The PDK used here is ASAP7 with modified .lib files: the timing, capacitance and power values were changed, while the .lef, .gds and wire RC files are unchanged. All results below are for the modified .lib, and differ from what the original PDK gives.

**src/rtl/clk_ctrl_pkg.sv**
```systemverilog
// Shared types and constants for the per-domain clock-enable sequencer.
// State encoding, domain indices and a counter-width helper.
package clk_ctrl_pkg;

    typedef enum logic [1:0] {
        OFF   = 2'd0,
        WAKE  = 2'd1,
        ON    = 2'd2,
        DRAIN = 2'd3
    } dom_state_t;

    localparam int FIR         = 0;
    localparam int FFT         = 1;
    localparam int DMA         = 2;
    localparam int NUM_DOMAINS = 3;

    // The down-counter only ever holds load values, i.e. max(a,b)-1.
    function automatic int cnt_bits(input int a, input int b);
        int m;
        m = (a > b) ? a : b;
        return (m <= 2) ? 1 : $clog2(m);
    endfunction

endpackage

```
**src/rtl/clk_domain_fsm.sv**
```systemverilog
// One clock domain: OFF/WAKE/ON/DRAIN sequencer with wake and idle countdown.
// Optional on-cycle statistics counter when CLK_EN_STATS_EN is defined.
module clk_domain_fsm
    import clk_ctrl_pkg::*;
#(
    parameter int WAKE_CYCLES  = 2,
    parameter int IDLE_TIMEOUT = 16,
    parameter int CNT_W        = 16
) (
    input  logic             clk_i,
    input  logic             rst_i,
    input  logic             req_i,
    input  logic             busy_i,
`ifdef CLK_EN_STATS_EN
    input  logic             stats_clr_i,
    output logic [CNT_W-1:0] on_cycles_o,
`endif
    output logic             enable_o,
    output logic             ack_o,
    output dom_state_t       state_o
);

    localparam int            CW        = cnt_bits(WAKE_CYCLES, IDLE_TIMEOUT);
    localparam logic [CW-1:0] WAKE_LOAD = CW'(WAKE_CYCLES - 1);
    localparam logic [CW-1:0] IDLE_LOAD = CW'(IDLE_TIMEOUT - 1);

    dom_state_t    state_q;
    logic [CW-1:0] cnt_q;
    logic          enable_q;
    logic          ack_q;

    always_ff @(posedge clk_i or posedge rst_i) begin
        if (rst_i) begin
            state_q  <= OFF;
            cnt_q    <= '0;
            enable_q <= 1'b0;
            ack_q    <= 1'b0;
        end else begin
            case (state_q)
                OFF: begin
                    if (req_i) begin
                        state_q  <= WAKE;
                        enable_q <= 1'b1;
                        cnt_q    <= WAKE_LOAD;
                    end
                end
                WAKE: begin
                    if (cnt_q == '0) begin
                        state_q <= ON;
                        ack_q   <= 1'b1;
                    end else begin
                        cnt_q <= cnt_q - CW'(1);
                    end
                end
                ON: begin
                    if (!req_i && !busy_i) begin
                        state_q <= DRAIN;
                        ack_q   <= 1'b0;
                        cnt_q   <= IDLE_LOAD;
                    end
                end
                DRAIN: begin
                    // Clock never stopped here, so a re-request skips the wake delay.
                    if (req_i) begin
                        state_q <= ON;
                        ack_q   <= 1'b1;
                    end else if (busy_i) begin
                        cnt_q <= IDLE_LOAD;
                    end else if (cnt_q == '0) begin
                        state_q  <= OFF;
                        enable_q <= 1'b0;
                    end else begin
                        cnt_q <= cnt_q - CW'(1);
                    end
                end
                default: begin
                    state_q  <= OFF;
                    enable_q <= 1'b0;
                    ack_q    <= 1'b0;
                end
            endcase
        end
    end

    assign enable_o = enable_q;
    assign ack_o    = ack_q;
    assign state_o  = state_q;

`ifdef CLK_EN_STATS_EN
    logic [CNT_W-1:0] on_cycles_q;
    logic [CNT_W-1:0] on_cycles_d;

    always_comb begin
        on_cycles_d = on_cycles_q;
        if (stats_clr_i)
            on_cycles_d = '0;
        else if (enable_q && (on_cycles_q != '1))
            on_cycles_d = on_cycles_q + CNT_W'(1);
    end

    always_ff @(posedge clk_i or posedge rst_i) begin
        if (rst_i) on_cycles_q <= '0;
        else       on_cycles_q <= on_cycles_d;
    end

    assign on_cycles_o = on_cycles_q;
`endif

endmodule

```
**src/rtl/clock_enable_ctrl.sv**
```systemverilog
// Clock-enable sequencer for the FIR, FFT and DMA clock domains; DMA is held
// on while FIR or FFT is active. Optional statistics via CLK_EN_STATS_EN.
module clock_enable_ctrl
    import clk_ctrl_pkg::*;
#(
    parameter int WAKE_CYCLES  = 2,
    parameter int IDLE_TIMEOUT = 16,
    parameter int CNT_W        = 16
) (
    input  logic             clk_in,
    input  logic             reset,
    input  logic             req_fir,
    input  logic             req_fft,
    input  logic             req_dma,
    input  logic             busy_fir,
    input  logic             busy_fft,
    input  logic             busy_dma,
`ifdef CLK_EN_STATS_EN
    input  logic             stats_clr,
    output logic [CNT_W-1:0] on_cycles_fir,
    output logic [CNT_W-1:0] on_cycles_fft,
    output logic [CNT_W-1:0] on_cycles_dma,
`endif
    output logic             enable_fir,
    output logic             enable_fft,
    output logic             enable_dma,
    output logic             ack_fir,
    output logic             ack_fft,
    output logic             ack_dma,
    output logic             all_idle
);

    logic [NUM_DOMAINS-1:0] req_eff;
    logic [NUM_DOMAINS-1:0] busy_v;
    logic [NUM_DOMAINS-1:0] enable_v;
    logic [NUM_DOMAINS-1:0] ack_v;
    dom_state_t             state_v [NUM_DOMAINS];
`ifdef CLK_EN_STATS_EN
    logic [NUM_DOMAINS-1:0][CNT_W-1:0] on_cnt_v;
`endif

    // DMA follows the registered FIR/FFT state, so it lags their enables by one edge.
    assign req_eff[FIR] = req_fir;
    assign req_eff[FFT] = req_fft;
    assign req_eff[DMA] = req_dma | (state_v[FIR] != OFF) | (state_v[FFT] != OFF);

    assign busy_v[FIR] = busy_fir;
    assign busy_v[FFT] = busy_fft;
    assign busy_v[DMA] = busy_dma;

    for (genvar d = 0; d < NUM_DOMAINS; d++) begin : g_dom
        clk_domain_fsm #(
            .WAKE_CYCLES  (WAKE_CYCLES),
            .IDLE_TIMEOUT (IDLE_TIMEOUT),
            .CNT_W        (CNT_W)
        ) u_fsm (
            .clk_i       (clk_in),
            .rst_i       (reset),
            .req_i       (req_eff[d]),
            .busy_i      (busy_v[d]),
`ifdef CLK_EN_STATS_EN
            .stats_clr_i (stats_clr),
            .on_cycles_o (on_cnt_v[d]),
`endif
            .enable_o    (enable_v[d]),
            .ack_o       (ack_v[d]),
            .state_o     (state_v[d])
        );
    end

    assign enable_fir = enable_v[FIR];
    assign enable_fft = enable_v[FFT];
    assign enable_dma = enable_v[DMA];
    assign ack_fir    = ack_v[FIR];
    assign ack_fft    = ack_v[FFT];
    assign ack_dma    = ack_v[DMA];

`ifdef CLK_EN_STATS_EN
    assign on_cycles_fir = on_cnt_v[FIR];
    assign on_cycles_fft = on_cnt_v[FFT];
    assign on_cycles_dma = on_cnt_v[DMA];
`endif

    assign all_idle = (state_v[FIR] == OFF) && (state_v[FFT] == OFF) && (state_v[DMA] == OFF);

endmodule

```
**config.mk**
```make
export PLATFORM = asap7
export DESIGN_NAME = clock_enable_ctrl
export DESIGN_NICKNAME = d
export VERILOG_FILES = /design/src/rtl/clk_ctrl_pkg.sv /design/src/rtl/clk_domain_fsm.sv /design/src/rtl/clock_enable_ctrl.sv
export SDC_FILE = /design/constraint.sdc
export NUM_CORES = 1
export LEC_CHECK = 0
export BC_NLDM_LIB_FILES = /design/modified/asap7sc7p5t_AO_RVT_FF_nldm_211120.lib /design/modified/asap7sc7p5t_INVBUF_RVT_FF_nldm_220122.lib /design/modified/asap7sc7p5t_OA_RVT_FF_nldm_211120.lib /design/modified/asap7sc7p5t_SIMPLE_RVT_FF_nldm_211120.lib /design/modified/asap7sc7p5t_SEQ_RVT_FF_nldm_220123.lib
export BUFFER_PORTS_ARGS = -buffer_cell BUFx4_ASAP7_75t_R
export CORE_ASPECT_RATIO = 1.5
export CORE_MARGIN = 0.75
export CORE_UTILIZATION = 54
export CORNER = BC
export DETAILED_ROUTE_END_ITERATION = 10
export PLACE_DENSITY = 0.78
export SETUP_SLACK_MARGIN = 10.0
export SLEW_MARGIN = 20
export SYNTH_ARGS = -nofsm -noshare
export SYNTH_HDL_FRONTEND = slang
export SYNTH_HIERARCHICAL = 1
export SYNTH_MINIMUM_KEEP_SIZE = 0
export SYNTH_SLANG_ARGS = --single-unit
```
**constraint.sdc**
```tcl
# times in ps, capacitances in fF
create_clock -name clk_in -period 255 [get_ports clk_in]
set_input_delay 51 -clock clk_in [delete_from_list [all_inputs] [get_ports clk_in]]
set_output_delay 51 -clock clk_in [all_outputs]
set_load 1 [all_outputs]
```
**asap7_excerpts/config.mk**
```make
# From asap7/config.mk (excerpt)
# A value set with ?= is a default, which the design's own settings replace.
export DONT_USE_CELLS          = *x1p*_ASAP7* *xp*_ASAP7*
export DONT_USE_CELLS          += SDF* ICG*
export IO_PLACER_H             ?= M4
export IO_PLACER_V             ?= M5
export PLACE_DENSITY ?= 0.60
export MIN_ROUTING_LAYER       ?= M2
export MIN_CLK_ROUTING_LAYER   ?= M4
export MAX_ROUTING_LAYER       ?= M7
```
**asap7_excerpts/tech.lef**
```lef
# From asap7/lef/asap7_tech_1x_201209.lef (excerpt)
LAYER M2
  TYPE ROUTING ;
  DIRECTION HORIZONTAL ;
  WIDTH 0.018 ;
  PITCH 0.045 0.036 ;
END M2
LAYER M3
  TYPE ROUTING ;
  DIRECTION VERTICAL ;
  PITCH 0.036 ;
  WIDTH 0.018 ;
END M3
LAYER M4
  TYPE ROUTING ;
  DIRECTION HORIZONTAL ;
  PITCH 0.048 ;
  WIDTH 0.024 ;
END M4
LAYER M5
  TYPE ROUTING ;
  DIRECTION VERTICAL ;
  PITCH 0.048 ;
  WIDTH 0.024 ;
END M5
LAYER M6
  TYPE ROUTING ;
  DIRECTION HORIZONTAL ;
  PITCH 0.064 ;
  WIDTH 0.032 ;
END M6
LAYER M7
  TYPE ROUTING ;
  DIRECTION VERTICAL ;
  PITCH 0.064 ;
  WIDTH 0.032 ;
  TYPE ROUTING ;
  DIRECTION VERTICAL ;
END M7
# From asap7/lef/asap7sc7p5t_28_R_1x_220121a.lef (excerpt)
SITE asap7sc7p5t
  CLASS CORE ;
  SIZE 0.054 BY 0.270 ;
END asap7sc7p5t
```
**asap7_excerpts/setRC.tcl**
```tcl
# From asap7/setRC.tcl (excerpt)
# kohm/um and fF/um, for estimates until the routed wires are extracted.
set_layer_rc -layer M2 -resistance 4.62311E-02 -capacitance 1.84542E-01
set_layer_rc -layer M3 -resistance 3.63251E-02 -capacitance 1.53955E-01
set_layer_rc -layer M4 -resistance 2.03083E-02 -capacitance 1.89434E-01
set_layer_rc -layer M5 -resistance 1.93005E-02 -capacitance 1.71593E-01
set_layer_rc -layer M6 -resistance 1.18619E-02 -capacitance 1.76146E-01
set_layer_rc -layer M7 -resistance 1.25311E-02 -capacitance 1.47030E-01
set_wire_rc -signal -resistance 3.23151E-02 -capacitance 1.73323E-01
set_wire_rc -clock -resistance 5.13971E-02 -capacitance 1.44549E-01
```
**asap7_excerpts/modified/cells.lib**
```liberty
/* modified .lib (not the original values) */
/* Excerpt of the modified library that the flow read. It holds, for a selection of cell families,
   the type with the most instances after synthesis. Some cells of the worst setup path after
   synthesis are included. Some of that path's arcs have their delay table, with only the index
   points near the path's slews and loads. Of an arc's conditions, only those that set its delay on
   the path are kept. Further tables are examples, with their first few index points only. Units and
   nominal conditions, the same in each file, are given once. Everything else is left out. */
/* /design/modified/asap7sc7p5t_AO_RVT_FF_nldm_211120.lib (modified) */
library (asap7sc7p5t_AO_RVT_FF_nldm_211120) {
  delay_model : table_lookup;
  capacitive_load_unit (1,ff);
  leakage_power_unit : "1pW";
  time_unit : "1ps";
  voltage_unit : "1V";
  input_threshold_pct_fall : 50;
  input_threshold_pct_rise : 50;
  nom_voltage : 0.77;
  output_threshold_pct_fall : 50;
  output_threshold_pct_rise : 50;
  slew_lower_threshold_pct_fall : 10;
  slew_lower_threshold_pct_rise : 10;
  slew_upper_threshold_pct_fall : 90;
  slew_upper_threshold_pct_rise : 90;
  lu_table_template (delay_template_7x7_x1) {
    variable_1 : input_net_transition;
    variable_2 : total_output_net_capacitance;
  }
  power_lut_template (power_template_7x7_x1) {
    variable_1 : input_transition_time;
    variable_2 : total_output_net_capacitance;
  }
  cell (AO21x1_ASAP7_75t_R) {
    area : 0.08748;
    leakage_power () {
      value : 182.074;
    }
    pin (Y) {
      direction : output;
      function : "(A1 * A2) + (B)";
      max_capacitance : 46.08;
      timing () {
        related_pin : "B";
        timing_sense : positive_unate;
        timing_type : combinational;
        when : "(!A1 * A2)";
        cell_fall (delay_template_7x7_x1) {
          index_1 ("5, 10, 20, 40, 80");
          index_2 ("0.72, 1.44, 2.88");
          values ( \
            "13.4873, 15.452, 18.8652", \
            "14.4906, 16.4569, 19.8599", \
            "16.3704, 18.3561, 21.7797", \
            "19.2731, 21.3347, 24.8287", \
            "23.6079, 25.7683, 29.3785" \
          );
        }
      }
      internal_power () {
        related_pin : "B";
        when : "(!A1 * !A2)";
        rise_power (power_template_7x7_x1) {
          index_1 ("5, 10, 20");
          index_2 ("0.72, 1.44");
          values ( \
            "0.115844, 0.121293", \
            "0.110281, 0.114766", \
            "0.107024, 0.111089" \
          );
        }
      }
    }
    pin (A1) {
      direction : input;
      capacitance : 0.576607;
    }
    pin (A2) {
      direction : input;
      capacitance : 0.589781;
    }
    pin (B) {
      direction : input;
      capacitance : 0.590051;
    }
  }
}
/* /design/modified/asap7sc7p5t_INVBUF_RVT_FF_nldm_220122.lib (modified) */
library (asap7sc7p5t_INVBUF_RVT_FF_nldm_211120) {
  lu_table_template (delay_template_7x7_x1) {
    variable_1 : input_net_transition;
    variable_2 : total_output_net_capacitance;
  }
  cell (BUFx6f_ASAP7_75t_R) {
    area : 0.1458;
    leakage_power () {
      value : 621.013;
    }
    pin (Y) {
      direction : output;
      function : "A";
      max_capacitance : 184.32;
      timing () {
        related_pin : "A";
        timing_sense : positive_unate;
        timing_type : combinational;
        cell_fall (delay_template_7x7_x1) {
          index_1 ("10, 20");
          index_2 ("5.76, 11.52");
          values ( \
            "21.8768, 25.9077", \
            "26.4037, 30.3607" \
          );
        }
      }
    }
    pin (A) {
      direction : input;
      capacitance : 1.54647;
    }
  }
  cell (INVx1_ASAP7_75t_R) {
    area : 0.04374;
    leakage_power () {
      value : 48.5981;
    }
    pin (Y) {
      direction : output;
      function : "!A";
      max_capacitance : 46.08;
    }
    pin (A) {
      direction : input;
      capacitance : 0.731576;
    }
  }
  cell (INVx6_ASAP7_75t_R) {
    area : 0.11664;
    pin (Y) {
      direction : output;
      function : "!A";
      max_capacitance : 368.64;
      timing () {
        related_pin : "A";
        timing_sense : negative_unate;
        timing_type : combinational;
        cell_fall (delay_template_7x7_x1) {
          index_1 ("40, 80, 160");
          index_2 ("5.76, 11.52");
          values ( \
            "14.1787, 20.3347", \
            "17.6255, 25.8269", \
            "21.4941, 32.4061" \
          );
        }
      }
    }
    pin (A) {
      direction : input;
      capacitance : 4.13719;
    }
  }
}
/* /design/modified/asap7sc7p5t_OA_RVT_FF_nldm_211120.lib (modified) */
library (asap7sc7p5t_OA_RVT_FF_nldm_211120) {
  lu_table_template (delay_template_7x7_x1) {
    variable_1 : input_net_transition;
    variable_2 : total_output_net_capacitance;
  }
  power_lut_template (power_template_7x7_x1) {
    variable_1 : input_transition_time;
    variable_2 : total_output_net_capacitance;
  }
  cell (OA21x2_ASAP7_75t_R) {
    area : 0.10206;
    leakage_power () {
      value : 337.42;
    }
    pin (Y) {
      direction : output;
      function : "(A1 * B) + (A2 * B)";
      max_capacitance : 92.16;
      internal_power () {
        related_pin : "B";
        when : "(!A1 * A2)";
        rise_power (power_template_7x7_x1) {
          index_1 ("5, 10");
          index_2 ("1.44, 2.88");
          values ( \
            "0.137082, 0.143426", \
            "0.133357, 0.13928" \
          );
        }
      }
    }
    pin (A1) {
      direction : input;
      capacitance : 0.748212;
    }
    pin (A2) {
      direction : input;
      capacitance : 0.784673;
    }
    pin (B) {
      direction : input;
      capacitance : 0.769948;
    }
  }
  cell (OAI22x1_ASAP7_75t_R) {
    area : 0.1458;
    pin (Y) {
      direction : output;
      function : "(!A1 * !A2) + (!B1 * !B2)";
      max_capacitance : 46.08;
      timing () {
        related_pin : "A1";
        timing_sense : negative_unate;
        timing_type : combinational;
        when : "(!A2 * B1 * !B2)";
        cell_rise (delay_template_7x7_x1) {
          index_1 ("5, 10, 20, 40");
          index_2 ("0.72, 1.44, 2.88");
          values ( \
            "9.86154, 12.4966, 17.5778", \
            "11.3179, 13.9452, 19.0887", \
            "13.4495, 16.5552, 22.1105", \
            "16.7076, 20.4361, 26.9091" \
          );
        }
      }
    }
    pin (A1) {
      direction : input;
      capacitance : 1.44914;
    }
    pin (A2) {
      direction : input;
      capacitance : 1.61558;
    }
    pin (B1) {
      direction : input;
      capacitance : 1.33631;
    }
    pin (B2) {
      direction : input;
      capacitance : 1.5116;
    }
  }
}
/* /design/modified/asap7sc7p5t_SIMPLE_RVT_FF_nldm_211120.lib (modified) */
library (asap7sc7p5t_SIMPLE_RVT_FF_nldm_250407) {
  lu_table_template (delay_template_7x7) {
    variable_1 : input_net_transition;
    variable_2 : total_output_net_capacitance;
  }
  cell (AND2x2_ASAP7_75t_R) {
    area : 0.08748;
    pin (Y) {
      direction : output;
      function : "(A * B)";
      max_capacitance : 92.16;
      timing () {
        related_pin : "B";
        timing_sense : positive_unate;
        timing_type : combinational;
        cell_fall (delay_template_7x7) {
          index_1 ("5, 10");
          index_2 ("1.44, 2.88, 5.76");
          values ( \
            "12.815, 14.8788, 18.3936", \
            "14.3258, 16.3897, 19.9077" \
          );
        }
      }
    }
    pin (A) {
      direction : input;
      capacitance : 0.74084;
    }
    pin (B) {
      direction : input;
      capacitance : 0.755884;
    }
  }
  cell (AND3x1_ASAP7_75t_R) {
    area : 0.08748;
    cell_leakage_power : 133.478;
    leakage_power () {
      value : 133.478;
    }
    pin (Y) {
      direction : output;
      function : "(A * B * C)";
      max_capacitance : 46.08;
    }
    pin (A) {
      direction : input;
      capacitance : 0.855852;
    }
    pin (B) {
      direction : input;
      capacitance : 0.802306;
    }
    pin (C) {
      direction : input;
      capacitance : 0.845496;
    }
  }
  cell (NAND2x1_ASAP7_75t_R) {
    area : 0.08748;
    cell_leakage_power : 124.869;
    leakage_power () {
      value : 124.869;
    }
    pin (Y) {
      direction : output;
      function : "(!A) + (!B)";
      max_capacitance : 46.08;
      timing () {
        related_pin : "A";
        timing_sense : negative_unate;
        timing_type : combinational;
        cell_rise (delay_template_7x7) {
          index_1 ("5, 10, 20");
          index_2 ("0.72, 1.44");
          values ( \
            "9.15083, 11.5135", \
            "11.0849, 13.4617", \
            "14.5073, 17.3353" \
          );
        }
      }
    }
    pin (A) {
      direction : input;
      capacitance : 1.02503;
    }
    pin (B) {
      direction : input;
      capacitance : 1.02652;
    }
  }
  cell (NOR2x1_ASAP7_75t_R) {
    area : 0.08748;
    cell_leakage_power : 94.9569;
    leakage_power () {
      value : 94.9569;
    }
    pin (Y) {
      direction : output;
      function : "(!A * !B)";
      max_capacitance : 46.08;
      timing () {
        related_pin : "A";
        timing_sense : negative_unate;
        timing_type : combinational;
        cell_rise (delay_template_7x7) {
          index_1 ("5, 10");
          index_2 ("0.72, 1.44, 2.88");
          values ( \
            "6.10934, 7.81028, 11.1371", \
            "7.20671, 8.96194, 12.3054" \
          );
        }
      }
    }
    pin (A) {
      direction : input;
      capacitance : 1.23107;
    }
    pin (B) {
      direction : input;
      capacitance : 1.24773;
    }
  }
  cell (OR2x2_ASAP7_75t_R) {
    area : 0.08748;
    cell_leakage_power : 300.105;
    leakage_power () {
      value : 300.105;
    }
    pin (Y) {
      direction : output;
      function : "(A) + (B)";
      max_capacitance : 92.16;
    }
    pin (A) {
      direction : input;
      capacitance : 0.574119;
    }
    pin (B) {
      direction : input;
      capacitance : 0.572042;
    }
  }
  cell (OR4x1_ASAP7_75t_R) {
    area : 0.10206;
    pin (Y) {
      direction : output;
      function : "(A) + (B) + (C) + (D)";
      max_capacitance : 46.08;
      timing () {
        related_pin : "C";
        timing_sense : positive_unate;
        timing_type : combinational;
        cell_fall (delay_template_7x7) {
          index_1 ("10, 20, 40");
          index_2 ("1.44, 2.88, 5.76");
          values ( \
            "40.2829, 46.8765, 57.9676", \
            "42.7517, 49.3457, 60.4407", \
            "47.0686, 53.7452, 64.9582" \
          );
        }
      }
    }
    pin (A) {
      direction : input;
      capacitance : 0.65693;
    }
    pin (B) {
      direction : input;
      capacitance : 0.613645;
    }
    pin (C) {
      direction : input;
      capacitance : 0.612334;
    }
    pin (D) {
      direction : input;
      capacitance : 0.630443;
    }
  }
  cell (TIEHIx1_ASAP7_75t_R) {
    area : 0.04374;
    cell_leakage_power : 1.99779;
    leakage_power () {
      value : 1.99779;
    }
    pin (H) {
      direction : output;
      function : "1";
    }
  }
}
/* /design/modified/asap7sc7p5t_SEQ_RVT_FF_nldm_220123.lib (modified) */
library (asap7sc7p5t_SEQ_RVT_FF_nldm_220123) {
  lu_table_template (delay_template_7x7) {
    variable_1 : input_net_transition;
    variable_2 : total_output_net_capacitance;
  }
  power_lut_template (passive_power_template_7x1) {
    variable_1 : input_transition_time;
  }
  cell (DFFASRHQNx1_ASAP7_75t_R) {
    area : 0.37908;
    leakage_power () {
      value : 461.424;
    }
    pin (QN) {
      direction : output;
      function : "IQN";
      max_capacitance : 46.08;
      timing () {
        related_pin : "CLK";
        timing_sense : non_unate;
        timing_type : rising_edge;
        cell_rise (delay_template_7x7) {
          index_1 ("5, 10");
          index_2 ("5.76, 11.52, 23.04");
          values ( \
            "53.1842, 68.8241, 98.0685", \
            "54.6339, 70.3089, 99.4907" \
          );
        }
      }
    }
    pin (CLK) {
      direction : input;
      capacitance : 0.578625;
      internal_power () {
        when : "(!D * !RESETN * !SETN * !QN)";
        rise_power (passive_power_template_7x1) {
          index_1 ("5, 10, 20");
          values ( \
            "0.270945, 0.267025, 0.263227" \
          );
        }
      }
    }
    pin (D) {
      direction : input;
      capacitance : 0.716943;
    }
    pin (RESETN) {
      direction : input;
      capacitance : 0.923345;
    }
    pin (SETN) {
      direction : input;
      capacitance : 1.33913;
    }
    ff (IQN,IQNN) {
      clear : "!SETN";
      clocked_on : "CLK";
      next_state : "!D";
      preset : "!RESETN";
    }
  }
}
```
The following results are with the modified .lib, not the original.
# Word level (Yosys, flattened, before mapping)
# Index checks and enable logic that the tools add are counted.
[op_classes]
n_lt_le_gt_ge = 0
n_eq_ne = 36
muxes = 63
add_sub_neg = 3
shifts = 0
div = 0
multipliers = 0
reduce_logical = 37
bitwise = 2
[ops]
columns = ["cell", "n"]
rows = [
  ["$mux W4", 15],
  ["$pmux W4 S4", 3],
  ["$mux W2", 18],
  ["$reduce_and A5 Y1", 6],
  ["$pmux W2 S4", 3],
  ["$ne A2 B1 Y1 const B", 11],
  ["$ne A2 B2 Y1 const B", 10],
  ["$mux W1", 18],
  ["$eq A2 B2 Y1 const B", 6],
  ["$logic_not A4 Y1", 3],
  ["$reduce_and A4 Y1", 3],
  ["$sub A4 B1 Y4 const B", 3],
  ["$reduce_bool A2 Y1", 5],
  ["$ne A3 B2 Y1 const B", 3],
  ["$pmux W1 S3", 3],
  ["$reduce_and A3 Y1", 3],
  ["$reduce_bool A3 Y1", 3],
  ["$eq A2 B1 Y1 const B", 3],
  ["$logic_not A1 Y1", 6],
  ["$logic_not A2 Y1", 3],
  ["$ne A3 B3 Y1 const B", 2],
  ["$pmux W1 S2", 3],
  ["$logic_and A1 B1 Y1", 5],
  ["$ne A3 B1 Y1 const B", 1],
  ["$or A1 B1 Y1", 2],
]
[word_totals]
ram_bits = 0
n_memories = 0
latchBits = 0
inputBits = 8
ff_bits = 24
output_inout_bits = 7
romBits = 0

# Longest topological paths before layout
[depth]
ltp_word = 7
mapped_depth = 9
depth_no_buf = 7

# Cells and area by module
# Netlist, hierarchy kept.
[by_module_without_submodules]
columns = ["mod", "area_each_um2", "n_inst", "seq_area_each_um2", "cells_per_inst"]
rows = [
  ["clk_domain_fsm", 7.582, 3, 3.033, 52],
  ["clock_enable_ctrl", 0.350, 1, 0.000, 3],
]

# Worst setup path after synthesis
# OpenSTA, ideal clock, no wires.
[synth_timing]
kind = "reg-to-reg"
from = "reg g_dom[1].u_fsm.state_q[0]"
to = "reg g_dom[2].u_fsm.cnt_q[3]"
setup_slack_ps = -2.4
stages_incl_launch_ff = 9
arrival_time_ps = 241.0
required_time_ps = 238.6
path_buffers = 1
synth_period_minus_slack_ps = 257.4
path_cell_list = "DFFASRHQNx1 > INVx6 > OR4x1 > OR2x2 > AO21x1 > AND2x2 > AO21x1 > BUFx6f > OAI22x1"
[synth_between]
elab_chain_cells = 6
elab_cells_between_ends = 8
[synth_lines]
columns = ["item", "line", "source"]
rows = [
  ["start, declared", "clk_domain_fsm.sv:27", "dom_state_t state_q;"],
  ["start signal, assigned", "clk_domain_fsm.sv:34", "state_q <= OFF;"],
  ["start signal, assigned", "clk_domain_fsm.sv:42", "state_q <= WAKE;"],
  ["start signal, assigned", "clk_domain_fsm.sv:49", "state_q <= ON;"],
  ["$reduce_bool A2 Y1 (*)", "clock_enable_ctrl.sv:45", "assign req_eff[DMA] = req_dma | (state_v[FIR] != OFF) | (state_v[FFT] != OFF);"],
  ["$or A1 B1 Y1 (*)", "clock_enable_ctrl.sv:45", ""],
  ["via req_eff[2]", "clock_enable_ctrl.sv:33", "logic [NUM_DOMAINS-1:0] req_eff;"],
  ["$logic_not A1 Y1", "clk_domain_fsm.sv:56", "if (!req_i && !busy_i) begin"],
  ["$logic_and A1 B1 Y1", "clk_domain_fsm.sv:56", ""],
  ["$ne A2 B1 Y1 (no line)", "-", ""],
  ["$reduce_and A3 Y1 (no line) (*)", "-", ""],
  ["end signal, assigned", "clk_domain_fsm.sv:52", "cnt_q <= cnt_q - CW'(1);"],
  ["end signal, assigned", "clk_domain_fsm.sv:73", "cnt_q <= cnt_q - CW'(1);"],
  ["end, declared", "clk_domain_fsm.sv:28", "logic [CW-1:0] cnt_q;"],
]
# The timed path passes the listed nets; every way through them passes the cells marked *.
# A chain may end at the register's enable or synchronous reset.

# Worst setup path in the final report
[layout_timing]
from = "reg g_dom[1].u_fsm.state_q[0]"
to = "out all_idle"
[layout_between]
elab_chain_cells = 3
[layout_lines]
columns = ["item", "line", "source"]
rows = [
  ["$logic_not A2 Y1", "clock_enable_ctrl.sv:84", "assign all_idle = (state_v[FIR] == OFF) && (state_v[FFT] == OFF) && (state_v[DMA] == OFF);"],
  ["$logic_and A1 B1 Y1 (2 in a row)", "clock_enable_ctrl.sv:84", ""],
  ["end, declared", "clock_enable_ctrl.sv:30", "output logic all_idle"],
]
# No other way between the ends.

# Cells and area after synthesis, for the excerpt's cell types
[synth_cells_by_type]
columns = ["lib_cell", "n", "area_um2"]
rows = [
  ["DFFASRHQNx1", 24, 9.098],
  ["OA21x2", 21, 2.143],
  ["INVx1", 18, 0.787],
  ["AO21x1", 12, 1.050],
  ["AND3x1", 9, 0.787],
  ["NOR2x1", 9, 0.787],
  ["BUFx6f", 6, 0.875],
  ["OAI22x1", 6, 0.875],
  ["AND2x2", 6, 0.525],
  ["OR2x2", 4, 0.350],
  ["INVx6", 3, 0.350],
  ["NAND2x1", 3, 0.262],
  ["TIEHIx1", 3, 0.131],
  ["OR4x1", 1, 0.102],
  ["other types (10)", 34, 4.972],
  ["total", 159, 23.095],
]

# Slew, load and delay along the worst setup path after synthesis
# OpenSTA, ideal clock, no wires.
[synth_path_start]
kind = "reg-to-reg"
launch_clk_at_ps = 0.0
[synth_arcs]
columns = ["lib_cell", "arc", "edge_in_out", "input_transition_ps", "fanout", "load_cap_fF", "cell_delay_ps", "t_out_ps"]
rows = [
  ["DFFASRHQNx1", "CLK to QN", "rise to rise", 0.0, 7, 8.29, 58.6, 58.6],
  ["INVx6", "A to Y", "rise to fall", 55.2, 9, 7.33, 17.4, 76.0],
  ["OR4x1", "C to Y", "fall to fall", 22.9, 2, 2.11, 46.4, 122.4],
  ["OR2x2", "B to Y", "fall to fall", 23.8, 6, 5.03, 38.0, 160.4],
  ["AO21x1", "B to Y", "fall to fall", 23.7, 1, 0.76, 17.0, 177.4],
  ["AND2x2", "B to Y", "fall to fall", 7.6, 2, 1.50, 13.7, 191.1],
  ["AO21x1", "B to Y", "fall to fall", 6.9, 1, 1.54, 16.1, 207.2],
  ["BUFx6f", "A to Y", "fall to fall", 10.1, 5, 5.89, 22.0, 229.2],
  ["OAI22x1", "A1 to Y", "fall to rise", 12.3, 1, 0.72, 11.8, 241.0],
]
[synth_path_end]
arrival_time_ps = 241.0
required_time_ps = 238.6
setup_slack_ps = -2.4

The following results are with the modified .lib, not the original.
==> implementation parameters <==
Parameter                              Value

Run status
  Run status    finished, violations left
  Violated checks    setup timing

Drt
  Mean routed wirelength per cell    1.64 um
  Detail Route M4 WL    19 um
  Residual DRC    0
  Via density    6.63
  Total routed wire length on the M2 layer    135 um
  Antenna-violating nets left    0
  Drt first pass iters    4
  Final wirelength    426 um
  Initial DRC Count    46
  Via Count    1,725
  M3 wire len    252 um

Critical path
  Endpoint of the worst-slack reg-to-reg timing path    g_dom[2].u_fsm/cnt_q[3]
  Startpoint of the worst register-to-register path    g_dom[1].u_fsm/state_o[0]
  CP startpoint kind    register
  Worst R2R Setup Slack    8 ps
  Maximum fanout count along the critical path    2
  Required time of the critical path    204 ps
  Depth of the worst register-to-register path    6
  Arr. time, crit path    207 ps
  Crit path capture type    output pin
  CP Class    register to output pin

Synthesis
  Number of warning messages in the yosys log    35
  Share of the synthesized area in the top cell type    39.4%
  Cell Area, Synth    23.1 sq um
  Post-synth top area cell    DFFASRHQNx1
  Leading post-synthesis cells by cell area    DFFASRHQNx1 (39%), OA21x2 (9.3%), AOI221x1 (5.3%)
  Mean cell area of the mapped netlist    0.145 sq um
  Distinct cells, synth    24
  Flip-flop and latch count after synthesis    24
  Share of the yosys chip area belonging to registers    39.4%
  Cell count after synthesis    159

Clock tree
  Number of levels the H-tree was split into    1
  Root buf cell    BUFx2
  Clock tree from TritonCTS    done
  Number of buffers created by CTS    3
  Max clock buf depth    2
  Clock insertion delay at the later pin of the skew report    57 ps
  Clock sink count    24
  Clk slew on worst S/H paths    50 ps

STA
  Max Fclk    3870 MHz
  Final hold violation count    0
  Slack of the critical path    -3.26 ps
  Final worst-path cycle share    101%
  Final Slew Violations    0
  Least-Margin Pin Slew    80.1 ps
  Clk_skew    5.77 ps
  RSZ-0062 raised after global routing    true
  Minimum clock period    258 ps
  Relative slew slack    75.0%
  Number of endpoints failing setup at the final stage    1

Floorplan
  Die boundary height    9.51 um
  Area of the core    41.4 sq um
  Die W    6.84 um
  Die Footprint    65.0 sq um
  Starting density of the core    55.7%
  # rows    29
  I/O pins    15

Min path
  Min-Delay Path Class    input pin to asynchronous set/reset pin

GRT
  Pin count of the biggest net entering global routing    14
  Number of global-route vias before repair    1,651
  Leftover overflow at the end of global routing    0
  Global-route wire length before repair    710 um
  GRT Total Usage    8.81%

Placement
  Final HPWL from detailed placement    335 um
  Area after detailed placement    26.8 sq um
  Total of buffers placed on input and output ports    14
  Minimum setup slack after placement    15.5 ps
  Final weighted congestion in routability-driven placement    0.555

Pwr
  Power per cell area    13,900 nW/um^2
  Worst voltage drop across the vdd grid    6400 uV
  Leakage component of the power    0.0338 uW

Final layout
  Fraction of final layout cells with drive strength greater than 1    37.1%
  Number of inserted diodes    0
  Final instance area    27.6 sq um
  Number of fill cells in the layout    224
  Relative area change from synthesis to final layout    19.3%
  Net total in the final layout    211

Job
  Maximum Capacitance Violations    0
## registers in the layout, indices dropped and copies added, names as in the netlist
name and count:
g_dom.u_fsm/ack_o 3, g_dom.u_fsm/cnt_q 12, g_dom.u_fsm/enable_o 3, g_dom.u_fsm/state_o 6
## cell usage in the layout (no fill, tap or decap), types with 4 or more instances in the layout
cell type    synthesis  routed
AND2x2               6       6
BUFx3                0      10
DFFASRHQNx1         24      24
AO21x1              12      11
NOR2x1               9       9
TIEHIx1              3      24
INVx1               18      18
OR2x2                4       4
BUFx4                0      13
OAI22x1              6       6
OA21x2              21      21
OA22x2               6       6
AOI221x1             6       6
AND3x1               9       9
## Yosys cell counts
cell	number
OAI22x1	6
TIEHIx1	3
AND3x1	9
INVx5	3
OR2x2	4
AOI22x1	3
INVx1	18
OR5x1	3
AO221x1	3
OR4x1	1
INVx6	3
OA21x2	21
OA211x2	3
AOI221x1	6
NAND2x1	3
AOI211x1	3
AND2x2	6
OA22x2	6
NOR3x1	1
NOR2x1	9
DFFASRHQNx1	24
BUFx6f	6
AO21x1	12
AND4x1	3
## report_power, final
part           internal, uW  switching (uW)  total (uW)
Combinational          58.9            83.1         142
Sequential              125            36.6         162
Clock                  30.7            49.3        80.0
## through the flow
step | cells | TNS [ps] | hold WS [ps] | total power [uW] | util, %
after floorplan | 180 | 0 | 38.7 | 273 | -
after global placement | 252 | 0 | 40.0 | 298 | 64.6
after detailed placement | 252 | 0 | 41.3 | 302 | 64.6
after CTS | 258 | -3.79 | 22.3 | 381 | 66.0
after global routing | 260 | -11.0 | 20.1 | 397 | 66.5
final | 260 | -3.26 | 21.8 | 384 | 66.5
## worst max-delay path by stage
stage | startpoint | endpoint | depth (start not counted)
global placement | g_dom[0].u_fsm/state_o[1] | g_dom[2].u_fsm/cnt_q[3] | 7
global route | g_dom[1].u_fsm/state_o[0] | all_idle | 4
detailed placement | g_dom[1].u_fsm/state_o[1] | g_dom[2].u_fsm/cnt_q[3] | 7
finish | g_dom[1].u_fsm/state_o[0] | all_idle | 4
CTS | g_dom[0].u_fsm/state_o[0] | all_idle | 4
floorplan | g_dom[1].u_fsm/state_o[0] | g_dom[2].u_fsm/cnt_q[3] | 8
## repair_timing
item                                   in CTS  in global routing
pin swaps                                   2                  1
setup buffers                               2                  2
setup endpoints to repair                   3                  7
hold buffers                                0                  0
endpoints found under the hold margin       0                  0
gates resized for setup                     1                  1
## critical path, cell delays in order (launching register included)
cell,delay [ps]
DFFASRHQNx1,60
INVx6,10
OR4x1,46
NOR3x1,12
BUFx4f,21
## per-layer routing
metal | up-vias | GRT usage, % | share of wire, %
M1 | 634 | - | -
M2 | 971 | 17.2 | 32
M3 | 103 | 20.4 | 59
M4 | 17 | 1.24 | 4.5
M5 | 0 | 3.39 | 4.2
M6 | 0 | 0 | 0
M7 | - | 0 | 0
## final cells by class
class                   count  area (sq um)  area share (%)
repair buffers             24          2.32            8.41
multi-input cells         102          11.6            42.0
well taps                  58          1.69            6.14
flip-flops and latches     24          9.10            33.0
tie cells                  24          1.05            3.81
inverters                  24          1.44            5.24
clock buffers               4         0.394            1.43
## kinds of logic after synthesis
group           count (synthesis)  share of synthesized area (%)
simple gates                   39                           15.7
compound gates                 63                           34.3
flops                          24                           39.4
buf+inv                        30                           10.0
other cells                     3                          0.568
Note: power is estimated with default switching activity, not from simulation.
